`src/rtl/nn_pkg.sv`:
```
// Shared definitions for the layer datapath: word width, loader/controller
// state encoding and a small elaboration-time helper.
package nn_pkg;

   localparam int WORD_W = 32;

   typedef enum logic [1:0] {
      IDLE      = 2'd0,
      LOAD_IMG  = 2'd1,
      LOAD_BIAS = 2'd2,
      DRAIN     = 2'd3
   } loader_state_t;

   function automatic int max3(input int a, input int b, input int c);
      int m;
      m = (a > b) ? a : b;
      return (m > c) ? m : c;
   endfunction

endpackage

```
`src/rtl/word_stager.sv`:
```
// N-word staging register file: one indexed write port, whole contents
// presented as a packed vector with word k at [k*W +: W].
module word_stager
   import nn_pkg::*;
#(
   parameter int N     = 4,
   parameter int W     = WORD_W,
   parameter int IDX_W = 2
) (
   input  logic             clk,
   input  logic             rst_n,
   input  logic             we_i,
   input  logic [IDX_W-1:0] idx_i,
   input  logic [W-1:0]     wdata_i,
   output logic [N*W-1:0]   rdata_o
);

   logic [N-1:0][W-1:0] mem_q;

   // NOTE: this storage is reset on purpose -- a reset must leave every staged word at zero.
   always_ff @(posedge clk or negedge rst_n) begin
      if (!rst_n) begin
         mem_q <= '0;
      end else if (we_i) begin
         for (int i = 0; i < N; i++) begin
            if (idx_i == IDX_W'(i)) mem_q[i] <= wdata_i;
         end
      end
   end

   assign rdata_o = mem_q;

endmodule

```
`src/rtl/layer_loader.sv`:
```
// Serial stream to packed image/bias loader. Stages a frame of NUM_IN image
// words then NUM_OUT bias words and commits both atomically on a good frame.
module layer_loader
   import nn_pkg::*;
#(
   parameter int NUM_IN  = 4,
   parameter int NUM_OUT = 4,
   parameter int DATA_W  = WORD_W
) (
   input  logic                      clk,
   input  logic                      rst_n,
   input  logic                      start,
   input  logic                      s_valid,
   output logic                      s_ready,
   input  logic [DATA_W-1:0]         s_data,
   input  logic                      s_last,
   output logic [NUM_IN*DATA_W-1:0]  image,
   output logic [NUM_OUT*DATA_W-1:0] bias,
   output logic                      busy,
   output logic                      done,
   output logic                      error
);

   localparam int CNT_W = $clog2(max3(NUM_IN, NUM_OUT, 2));
   localparam logic [CNT_W-1:0] IMG_LAST  = CNT_W'(NUM_IN - 1);
   localparam logic [CNT_W-1:0] BIAS_LAST = CNT_W'(NUM_OUT - 1);

   loader_state_t               state_q;
   logic [CNT_W-1:0]            cnt_q;
   logic                        ready_q;
   logic                        busy_q;
   logic                        done_q;
   logic                        error_q;
   logic [NUM_IN*DATA_W-1:0]    image_q;
   logic [NUM_OUT*DATA_W-1:0]   bias_q;

   logic [NUM_IN*DATA_W-1:0]    stage_img;
   logic [NUM_OUT*DATA_W-1:0]   stage_bias;
   logic [NUM_OUT*DATA_W-1:0]   bias_commit_d;
   logic                        beat;
   logic                        img_we;
   logic                        bias_we;

   assign beat    = s_valid && ready_q;
   assign img_we  = beat && (state_q == LOAD_IMG);
   assign bias_we = beat && (state_q == LOAD_BIAS);

   word_stager #(.N(NUM_IN), .W(DATA_W), .IDX_W(CNT_W)) u_img_stage (
      .clk     (clk),
      .rst_n   (rst_n),
      .we_i    (img_we),
      .idx_i   (cnt_q),
      .wdata_i (s_data),
      .rdata_o (stage_img)
   );

   word_stager #(.N(NUM_OUT), .W(DATA_W), .IDX_W(CNT_W)) u_bias_stage (
      .clk     (clk),
      .rst_n   (rst_n),
      .we_i    (bias_we),
      .idx_i   (cnt_q),
      .wdata_i (s_data),
      .rdata_o (stage_bias)
   );

   // The final bias word is still on the bus when the frame commits.
   // NOTE: blocking '=' in always_comb, with the full default first so no latch is inferred.
   always_comb begin
      bias_commit_d = stage_bias;
      bias_commit_d[(NUM_OUT-1)*DATA_W +: DATA_W] = s_data;
   end

   // NOTE: all sequential state uses '<=' so every register sees pre-edge values.
   always_ff @(posedge clk or negedge rst_n) begin
      if (!rst_n) begin
         state_q <= IDLE;
         cnt_q   <= '0;
         ready_q <= 1'b0;
         busy_q  <= 1'b0;
         done_q  <= 1'b0;
         error_q <= 1'b0;
         image_q <= '0;
         bias_q  <= '0;
      end else begin
         done_q <= 1'b0;
         unique case (state_q)
            IDLE: begin
               if (start) begin
                  state_q <= LOAD_IMG;
                  cnt_q   <= '0;
                  error_q <= 1'b0;
                  ready_q <= 1'b1;
                  busy_q  <= 1'b1;
               end
            end
            LOAD_IMG: begin
               if (beat) begin
                  if (s_last) begin
                     error_q <= 1'b1;
                     state_q <= IDLE;
                     ready_q <= 1'b0;
                     busy_q  <= 1'b0;
                  end else if (cnt_q == IMG_LAST) begin
                     state_q <= LOAD_BIAS;
                     cnt_q   <= '0;
                  end else begin
                     cnt_q <= cnt_q + CNT_W'(1);
                  end
               end
            end
            LOAD_BIAS: begin
               if (beat) begin
                  if (cnt_q == BIAS_LAST) begin
                     if (s_last) begin
                        image_q <= stage_img;
                        bias_q  <= bias_commit_d;
                        done_q  <= 1'b1;
                        state_q <= IDLE;
                        ready_q <= 1'b0;
                        busy_q  <= 1'b0;
                     end else begin
                        error_q <= 1'b1;
                        state_q <= DRAIN;
                     end
                  end else if (s_last) begin
                     error_q <= 1'b1;
                     state_q <= IDLE;
                     ready_q <= 1'b0;
                     busy_q  <= 1'b0;
                  end else begin
                     cnt_q <= cnt_q + CNT_W'(1);
                  end
               end
            end
            DRAIN: begin
               if (beat && s_last) begin
                  state_q <= IDLE;
                  ready_q <= 1'b0;
                  busy_q  <= 1'b0;
               end
            end
            default: begin
               state_q <= IDLE;
               ready_q <= 1'b0;
               busy_q  <= 1'b0;
            end
         endcase
      end
   end

   assign s_ready = ready_q;
   assign image   = image_q;
   assign bias    = bias_q;
   assign busy    = busy_q;
   assign done    = done_q;
   assign error   = error_q;

endmodule

```
`config.mk`:
```
export PLATFORM = asap7
export DESIGN_NAME = layer_loader
export DESIGN_NICKNAME = d
export VERILOG_FILES = /design/src/rtl/nn_pkg.sv /design/src/rtl/word_stager.sv /design/src/rtl/layer_loader.sv
export SDC_FILE = /design/constraint.sdc
export NUM_CORES = 1
export LEC_CHECK = 0
export BUFFER_PORTS_ARGS = -buffer_cell BUFx2_ASAP7_75t_R
export CORE_MARGIN = 1
export CORE_UTILIZATION = 45
export CORNER = BC
export DETAILED_ROUTE_END_ITERATION = 6
export PLACE_DENSITY = 0.66
export SLEW_MARGIN = 20
export SYNTH_ARGS = -nofsm -noshare
export SYNTH_HDL_FRONTEND = slang
export SYNTH_HIERARCHICAL = 1
export SYNTH_MINIMUM_KEEP_SIZE = 0
export SYNTH_SLANG_ARGS = --single-unit
```
`constraint.sdc`:
```
# times in ps, capacitances in fF
create_clock -name clk -period 360 [get_ports clk]
set_clock_uncertainty 5 [all_clocks]
set_input_delay 36 -clock clk [delete_from_list [all_inputs] [get_ports clk]]
set_output_delay 36 -clock clk [all_outputs]
set_load 5 [all_outputs]
```
==> results of run 1 <==
-- how the worst max path moves through the flow --
stage	start	end	slack, ps	depth (start not counted)
6_report	cnt_q[1]	image[52]	54	5
5_1_grt	state_q[1]	image[52]	49	5
4_1_cts	cnt_q[1]	image[52]	64	5
3_5_place_dp	state_q[1]	image[52]	71	5
3_3_place_gp	cnt_q[1]	image[53]	71	5
2_1_floorplan	state_q[0]	u_img_stage/rdata_o[107]	131	9
-- worst register-to-register path, stage by stage, from the launching register on --
cell	delay, ps
DFFASRHQNx1	61
NOR2x2	22
AND3x4	44
NAND2x2	58
BUFx6f	48
AO21x2	52
-- final cells by class --
| class | instances | area share [%] |
|---|---|---|
| sequential | 487 | 49.79 |
| multi-input combinational | 1006 | 25.56 |
| timing repair buffer | 390 | 8.042 |
| inverter | 497 | 5.907 |
| tie | 487 | 5.745 |
| clock buffer | 41 | 2.863 |
| tap | 243 | 1.911 |
| clock inverter | 4 | 0.1809 |
-- sequential cells by signal, indices dropped and copies added (netlist names) --
register              flops
bias                    128
image                   128
u_img_stage/rdata_o     128
u_bias_stage/rdata_o     96
cnt_q                     2
state_q                   2
busy                      1
done                      1
error                     1
-- power by group through the flow --
| stage | registers, W | logic [W] | clock network, W |
|---|---|---|---|
| 2_1_floorplan | 0.00117 | 0.0000479 | 0 |
| 3_3_place_gp | 0.00117 | 0.000137 | 0 |
| 3_5_place_dp | 0.00117 | 0.000138 | 0 |
| 4_1_cts | 0.00114 | 0.000150 | 0.00156 |
| 5_1_grt | 0.00114 | 0.000161 | 0.00162 |
| 6_report | 0.00114 | 0.000153 | 0.00156 |
-- placed cells by master, fill, tap and decap left out, types with 65 or more instances in the layout --
cell and count:
OA21x2 132, AND4x1 66, BUFx2 349, AND3x1 260
AO21x2 138, OR3x1 67, AO21x1 218, INVx1 489
OR4x1 65, TIEHIx1 487, DFFASRHQNx1 487
-- per-stage QoR --
stage / total power, W / hold WS (ps) / instance area (um^2) / util [%] / setup WS (ps)
CTS: 0.002854 / 0.3066 / 370.8 / 53.50 / 63.86
global route: 0.002918 / 0.3165 / 370.8 / 53.50 / 49.17
finish: 0.002852 / 4.638 / 370.8 / 53.50 / 53.59
floorplan: 0.001219 / 14.10 / 338.0 / - / 130.9
global placement: 0.001309 / 33.81 / 355.8 / 51.35 / 71.24
detailed placement: 0.001310 / 33.65 / 355.8 / 51.35 / 71.30
-- per-layer routing --
metal  part of all wire (%)  routed length, um  global-route usage [%]
M2                       37               3044                   29.21
M3                       49               4050                   23.85
M4                       12               1020                   3.039
M5                      2.5                212                   1.856
M6                        0                  0                       0
M7                        0                  0                       0
==> impl_metrics.tcl, run 1 <==
set metrics [dict create \
    status "completed" \
    antenna_cells 0 \
    seq_area_um2 184.6 \
    switchingPower_w 0.0008539 \
    avgSynthCellArea_um2 0.1465 \
    ir_drop_mv 4.453 \
    hold_viol 0 \
    grt_pass1_vias 19890 \
    internal_power_w 0.001998 \
    ant_nets 0 \
    grt_pass1_wl_mm 12.15 \
    wirelength_mm 8.326 \
    io_buffers 296 \
    hold_start "s_data[25]" \
    grt_max_degree 120 \
    cts_hold_buf 50 \
    htree_levels 1 \
    period_minus_slack_ps 306.4 \
    clk_pin_slew_worst_paths_ps 14 \
    yosys_warnings 34 \
    min_period_over_period_pct 85.11 \
    seqPwrFrac_pct 40.0 \
    finalSetupViolations 0 \
    relSlewSlack_pct 21.53 \
    timing.critical_path.buf_inv 1 \
    drive_gt1_share_pct 24.79 \
    clk_path_buf_depth 3 \
    critPathSlowestCell "DFFASRHQNx1" \
    timing.rr.start "cnt_q[1]" \
    endpoint_kind "flip-flop" \
    reg2reg_slack_ps 54 \
    postCtsSetupRepairBufs 0 \
    dpl.cell_count 3060 \
    cts_tree "built" \
    dr.pass1.iters 4 \
    dieArea_um2 814.1 \
    swShare_pct 29.94 \
    p_clk_share_pct 54.7 \
    maxClockFrequency_mhz 3264 \
    start_kind "flip-flop" \
    r2r-end "image[52]" \
    layout.cells.non_filler 3155 \
    cts_made_buffers 26 \
    cts_resized 0 \
    vias 23120 \
    multiInputGateArea_um2 94.76 \
    grt_overflow_total 0 \
    setup_tns_ps 0 \
    power_density_nw_per_um2 7692 \
    wl_per_cell_um 2.639 \
    p_leak_nw 189.3 \
    worst_slew_pin_slew_ps 251.1 \
    reg2reg_depth 5 \
    worstHoldPathCells 3 \
    path_class "reg2reg" \
    viasPerCell 7.328 \
    num_io_pins 297 \
    core-area_um2 693.0 \
    gp_congestion 0.5580 \
    critical_path.top_delay_family "simple AND/OR/NAND/NOR gates" \
    fin_nets 2932 \
    track_usage_pct 11.79 \
    hp-class "in2reg" \
    cts-root-buf "BUFx8" \
    fillers 3622 \
    drv_slew 0 \
    synth_area_um2 316.8 \
    rows 97 \
    crit_chain "NOR2x2 -> AND3x4 -> NAND2x2 -> BUFx6f -> AO21x2" \
    clk_latency_ps 75 \
    drv_cap 0 \
    syn_inst 2162 \
    clock_sinks 487 \
    dieHeight_um 28.53 \
    rsz0062_at_grt "no" \
    cp.arrival_ps 360 \
    syn_to_final_growth_pct 17.04 \
    dp_hpwl_mm 5.196 \
    drc 0 \
    power.share.combinational_pct 5.4 \
    cp_slowest_stage_delay_ps 61 \
    start_util_pct 45.71 \
    drtIter0Drc 747 \
    cp_max_fo 46 \
    die_x_um 28.53 \
    hold_end "u_img_stage/rdata_o[121]" \
    cp.required_ps 413 \
]
No activity file was read; power rests on OpenSTA's default activity.
==> run 2, diff against run 1 <==
--- a/config.mk
+++ b/config.mk
@@ -14,6 +14,4 @@
 export SLEW_MARGIN = 20
 export SYNTH_ARGS = -nofsm -noshare
 export SYNTH_HDL_FRONTEND = slang
-export SYNTH_HIERARCHICAL = 1
-export SYNTH_MINIMUM_KEEP_SIZE = 0
 export SYNTH_SLANG_ARGS = --single-unit
==> run 2 against run 1 <==
Compared with the run above: via count shrank 7.6%; final area decreased by 1.5%; core utilization grew 0.41 points; non-clock buffer count rose by 24; clock power is 3% lower; routed wire length shrank 5.5%; sequential power increased to 2.6 times the previous value; clock-buffer cell count fell by 2; synthesized cell count decreased by 9.2%; die area decreased by 2.3%; setup slack worse by 51 ps.
==> impl_metrics.tcl, run 2 <==
set metrics [dict create \
    power_density_nw_per_um2 16960 \
    dr.pass1.iters 4 \
    syn_to_final_growth_pct 18.14 \
    multiInputGateArea_um2 95.15 \
    grt_overflow_total 0 \
    async_flop_share_pct 100.0 \
    drv_cap 0 \
    path_class "reg2reg" \
    seq_area_um2 184.6 \
    synth_top_area_share_pct 59.72 \
    avgSynthCellArea_um2 0.1575 \
    drv_slew 0 \
    cts-root-buf "BUFx8" \
    ir_drop_mv 5.618 \
    hp-class "in2reg" \
    min_period_over_period_pct 99.37 \
    relSlewSlack_pct 26.99 \
    worst_slew_pin_slew_ps 233.6 \
    finalSetupViolations 0 \
    dieArea_um2 795.7 \
    yosysSeqAreaShare_pct 59.72 \
    yosys_warnings 1 \
    num_io_pins 297 \
    seqPwrFrac_pct 48.1 \
    wl_per_cell_um 2.621 \
    synth_area_um2 309.1 \
    core-area_um2 677.4 \
    cp.arrival_ps 406 \
    drc 0 \
    synth_area_leader_cell "DFFASRHQNx1" \
    ys_ff_latch 487 \
    endpoint_kind "flip-flop" \
    maxClockFrequency_mhz 2795 \
    synth_most_common_cell "DFFASRHQNx1" \
    clk_latency_ps 74 \
    grt_pass1_wl_mm 11.61 \
    status "completed" \
    swShare_pct 32.33 \
    syn_inst 1963 \
    power.share.combinational_pct 27.5 \
    hold_viol 0 \
    ys_top_cells_by_area "DFFASRHQNx1 60%, AO21x1 9.1%, AND3x1 7.3%" \
    p_leak_nw 194.0 \
    critical_path.top_delay_family "buffers and inverters" \
    setup_tns_ps 0 \
    viasPerCell 7.118 \
    clk_path_buf_depth 3 \
    dieHeight_um 28.21 \
    drtIter0Drc 692 \
    crit_chain "INVx1 -> AND3x4 -> BUFx6f -> BUFx16f -> AND3x1 -> AOI21x1" \
    period_minus_slack_ps 357.7 \
    postCtsSetupRepairBufs 0 \
    ys.flop_type "DFFASRHQNx1" \
    cts_made_buffers 25 \
    fin_nets 2781 \
    cts_hold_buf 78 \
    track_usage_pct 11.65 \
    crit_start "state_q[1]" \
    start_util_pct 45.63 \
    switchingPower_w 0.002003 \
    grt_pass1_vias 18840 \
    drive_gt1_share_pct 19.57 \
    cp_max_fo 85 \
    wirelength_mm 7.867 \
    antenna_cells 0 \
    hold_start "s_data[18]" \
    critPathSlowestCell "DFFASRHQNx1" \
    internal_power_w 0.004192 \
    cts_resized 0 \
    fillers 3559 \
    hold-worst-slack_ps 1.401 \
    cp_slowest_stage_delay_ps 77 \
    clk_pin_slew_worst_paths_ps 17 \
    synth_common_cells "487 x DFFASRHQNx1, 327 x INVx1, 321 x AO21x1, 259 x AND3x1, 163 x AOI21x1" \
    timing.rr.start "state_q[1]" \
    start_kind "flip-flop" \
    timing.critical_path.buf_inv 3 \
    vias 21360 \
    dp_hpwl_mm 4.947 \
    cp.required_ps 408 \
    final_cell_mix "487 x DFFASRHQNx1, 487 x TIEHIx1, 376 x BUFx2" \
    clock_sinks 487 \
    die_x_um 28.21 \
    p_clk_share_pct 24.5 \
    ant_nets 0 \
    rows 96 \
    cts_tree "built" \
    htree_levels 1 \
    rsz0062_at_grt "no" \
    ys_types 33 \
    grt_max_degree 168 \
    io_buffers 296 \
    gp_congestion 0.5644 \
]
run 2: metal layers:
metal	vias to the layer above	wire length (um)	GRT usage, %
M6	0	0	0
M4	233	899	2.506
M5	0	257	2.184
M3	1577	3934	24.15
M1	7350	-	-
M2	12200	2776	28.36
M7	-	0	0
run 2: metrics by stage:
stage	power [W]	setup slack [ps]	std cells	area, um^2	utilization [%]
after floorplan	0.004406	163.5	2449	330.4	-
after global placement	0.004653	75.14	2877	348.3	51.42
after detailed placement	0.004677	74.30	2877	348.3	51.42
after CTS	0.006188	66.60	2998	364.7	53.84
after global routing	0.006354	15.68	3001	365.2	53.91
final	0.006195	2.259	3001	365.2	53.91
run 2: final timing paths:
check | cells past startpoint | to | slack (ps)
setup / recovery | 6 | bias[87] | 2
min in group asynchronous | 4 | bias[90] | 2
hold / removal | 3 | u_img_stage.rdata_o[18] | 1
hold reg to reg | 1 | bias[30] | 34
setup reg to reg | 6 | bias[87] | 2
max in group asynchronous | 4 | bias[24] | 262
run 2: power by group through the flow:
stage / Sequential [W] / Combinational, W / Clock, W
after floorplan: 0.00295 / 0.00146 / 0
after global placement: 0.00301 / 0.00164 / 0
after detailed placement: 0.00302 / 0.00166 / 0
after CTS: 0.00298 / 0.00169 / 0.00152
after global routing: 0.00300 / 0.00177 / 0.00158
final: 0.00298 / 0.00170 / 0.00152
run 2: kinds of logic after synthesis:
group	synth area share (%)
other	0.01415
DFF	59.72
and+or+nand+nor	12.73
xor gates and xnor gates	0.1038
buffers and inverters	9.740
AOI/OAI and AO/OA	17.69
run 2: area by class of cell:
type	instances	share of cell area [%]
Tie cell	487	5.833
Clock buffer	39	2.799
Tap cell	241	1.924
Sequential cell	487	50.55
Clock inverter	4	0.1318
Inverter	328	3.941
Timing Repair Buffer	414	8.764
Multi-Input combinational cell	1001	26.06
run 2: worst register-to-register path, stage by stage, from the launching register on:
cell         delay (ps)
DFFASRHQNx1          77
INVx1                33
AND3x4               31
BUFx6f               25
BUFx16f              58
AND3x1               97
AOI21x1              10
==> run 3, diff against run 2 <==
--- a/config.mk
+++ b/config.mk
@@ -5,6 +5,7 @@
 export SDC_FILE = /design/constraint.sdc
 export NUM_CORES = 1
 export LEC_CHECK = 0
+export ABC_AREA = 1
 export BUFFER_PORTS_ARGS = -buffer_cell BUFx2_ASAP7_75t_R
 export CORE_MARGIN = 1
 export CORE_UTILIZATION = 45
==> run 3 against run 2 <==
Compared with the run above: non-clock buffer count grew 37; sequential cell count did not move; critical path type unchanged; clock power barely moved; fmax increased by 15%; sequential share of layout area down 1.3 points; core utilization up 0.61 points.
==> impl_metrics.tcl, run 3 <==
set metrics [dict create \
    status "completed" \
    crit_top_cell "NOR2x2" \
    drive_gt1_share_pct 19.26 \
    die_x_um 28.27 \
    internal_power_w 0.005977 \
    ys.flop_type "DFFASRHQNx1" \
    rsz0062_at_grt "no" \
    yosysSeqAreaShare_pct 59.44 \
    clk_pin_slew_worst_paths_ps 16 \
    rows 97 \
    synth_top_area_share_pct 59.44 \
    ys_top_cells_by_area "DFFASRHQNx1 59%, AO21x1 9.9%, NOR2x1 8.6%" \
    start_kind "flip-flop" \
    start_util_pct 45.18 \
    min_period_over_period_pct 86.56 \
    cts_made_buffers 25 \
    async_flop_share_pct 100.0 \
    fin_nets 2979 \
    dp_hpwl_mm 4.585 \
    timing.rr.start "state_q[0]" \
    drc 0 \
    drv_slew 0 \
    postCtsSetupRepairBufs 0 \
    p_leak_nw 166.0 \
    relSlewSlack_pct 33.90 \
    dieArea_um2 799.2 \
    antenna_cells 0 \
    cp.required_ps 412 \
    viasPerCell 6.293 \
    swShare_pct 38.38 \
    seqPwrFrac_pct 41.9 \
    clock_sinks 487 \
    p_clk_share_pct 15.4 \
    ys_types 24 \
    hold_viol 0 \
    synth_common_cells "487 x DFFASRHQNx1, 472 x INVx1, 352 x AO21x1, 307 x NOR2x1, 139 x NAND2x1" \
    layout.cells.non_filler 3203 \
    dr.pass1.iters 4 \
    gp_congestion 0.5588 \
    switchingPower_w 0.003723 \
    wl_per_cell_um 2.054 \
    setup_tns_ps 0 \
    path_class "reg2reg" \
    crit_chain "INVx3 -> NOR2x2 -> NAND2x2 -> NOR2x2 -> BUFx24 -> NOR2x1 -> AO21x1 -> BUFx2" \
    drtIter0Drc 681 \
    track_usage_pct 9.758 \
    syn_to_final_growth_pct 20.65 \
    num_io_pins 297 \
    clk_latency_ps 75 \
    syn_inst 2086 \
    power.share.combinational_pct 42.8 \
    cp.arrival_ps 364 \
    wirelength_mm 6.578 \
    dpl.cell_count 3048 \
    synth_area_um2 310.6 \
    endpoint_kind "flip-flop" \
    maxClockFrequency_mhz 3209 \
    ant_nets 0 \
    yosys_warnings 1 \
    cts_tree "built" \
    final_cell_mix "487 x DFFASRHQNx1, 487 x TIEHIx1, 472 x INVx1" \
    dieHeight_um 28.27 \
    critPathSlowestCell "DFFASRHQNx1" \
    io_buffers 296 \
    grt_overflow_total 0 \
    vias 20160 \
    grt_pass1_vias 18780 \
    finalSetupViolations 0 \
    power_density_nw_per_um2 25890 \
    synth_most_common_cell "DFFASRHQNx1" \
    core-area_um2 687.3 \
    hp-class "in2async" \
    cp_max_fo 78 \
    drv_cap 0 \
    htree_levels 1 \
    cp_slowest_stage_delay_ps 62 \
    cts-root-buf "BUFx8" \
    avgSynthCellArea_um2 0.1489 \
    synth_area_leader_cell "DFFASRHQNx1" \
    worst_slew_pin_slew_ps 211.5 \
    grt_pass1_wl_mm 10.14 \
    period_minus_slack_ps 311.6 \
    ir_drop_mv 8.850 \
    clk_path_buf_depth 3 \
    ys_ff_latch 487 \
    grt_max_degree 95 \
    crit_start "state_q[0]" \
]
-- run 3: cell types whose count changed in the layout (fill, tap and decap cells not counted), sizes merged, moves of 8 or more --
cell   delta
NOR2    +147
INV     +146
AOI21   -160
OA21      -8
AND3    -257
NAND2   +139
AO21     +31
BUF      +38
OAI21   +136
-- run 3: cells by family after synthesis --
logic type | after synthesis | synth area share, %
other | 1 | 0.01408
buffers and inverters | 581 | 9.934
AO/OA/AOI/OAI | 551 | 17.15
AND/OR/NAND/NOR | 464 | 13.36
flip-flops | 487 | 59.44
XOR/XNOR | 2 | 0.1033
-- run 3: timing repair --
item                       CTS  global route
hold buffers               108             2
setup endpoints to repair    0             0
hold endpoints to repair   256             2
-- run 3: power groups by stage --
stage          Combinational [W]  Sequential, W  Clock (W)
2_1_floorplan            0.00316        0.00400          0
3_3_place_gp             0.00400        0.00411          0
3_5_place_dp             0.00404        0.00411          0
4_1_cts                  0.00416        0.00407    0.00151
5_1_grt                  0.00433        0.00411    0.00156
6_report                 0.00415        0.00406    0.00149
-- run 3: worst paths after layout --
kind	endpoint	slack, ps	cells after the start
max	bias[115]	48	8
min	bias[47]	3	4
max reg2reg	bias[115]	48	8
min reg2reg	image[116]	36	2
max in group asynchronous	image[80]	268	4
min in group clk	u_img_stage.rdata_o[84]	4	4
-- run 3: stage by stage --
step | power [W] | cell area [um^2] | hold WS, ps | utilization (%) | worst slack [ps]
2_1_floorplan | 0.007162 | 331.8 | 14.10 | - | 145.5
3_3_place_gp | 0.008115 | 356.0 | 42.39 | 51.80 | 89.61
3_5_place_dp | 0.008155 | 356.0 | 42.64 | 51.80 | 95.88
4_1_cts | 0.009738 | 374.6 | 0.01318 | 54.49 | 73.90
5_1_grt | 0.01000 | 374.7 | 0.1466 | 54.52 | 44.61
6_report | 0.009700 | 374.7 | 3.128 | 54.52 | 48.37
-- run 3: layer usage --
layer	track usage, %	vias to the layer above	routed length, um
M1	-	7477	-
M2	22.67	11350	2379
M3	21.55	1117	3466
M4	1.884	209	565
M5	1.450	0	167
M6	0	0	0
M7	0	-	0
-- run 3: critical path, delay by kind of cell (launching register included) --
kind,cells,cell delay (ps)
AO/OA/AOI/OAI,1,15
flip-flops,1,62
buffers and inverters,3,72
AND/OR/NAND/NOR,4,84
-- run 3: area by class of cell --
class / count / area [um^2]
Clock buffer: 40 / 10.05
Clock inverter: 5 / 0.4957
Fill cell: 3476 / 312.6
Inverter: 473 / 20.72
Multi-Input combinational cell: 1017 / 95.13
Sequential cell: 487 / 184.6
Tap cell: 243 / 7.086
Tie cell: 487 / 21.30
Timing Repair Buffer: 451 / 35.31
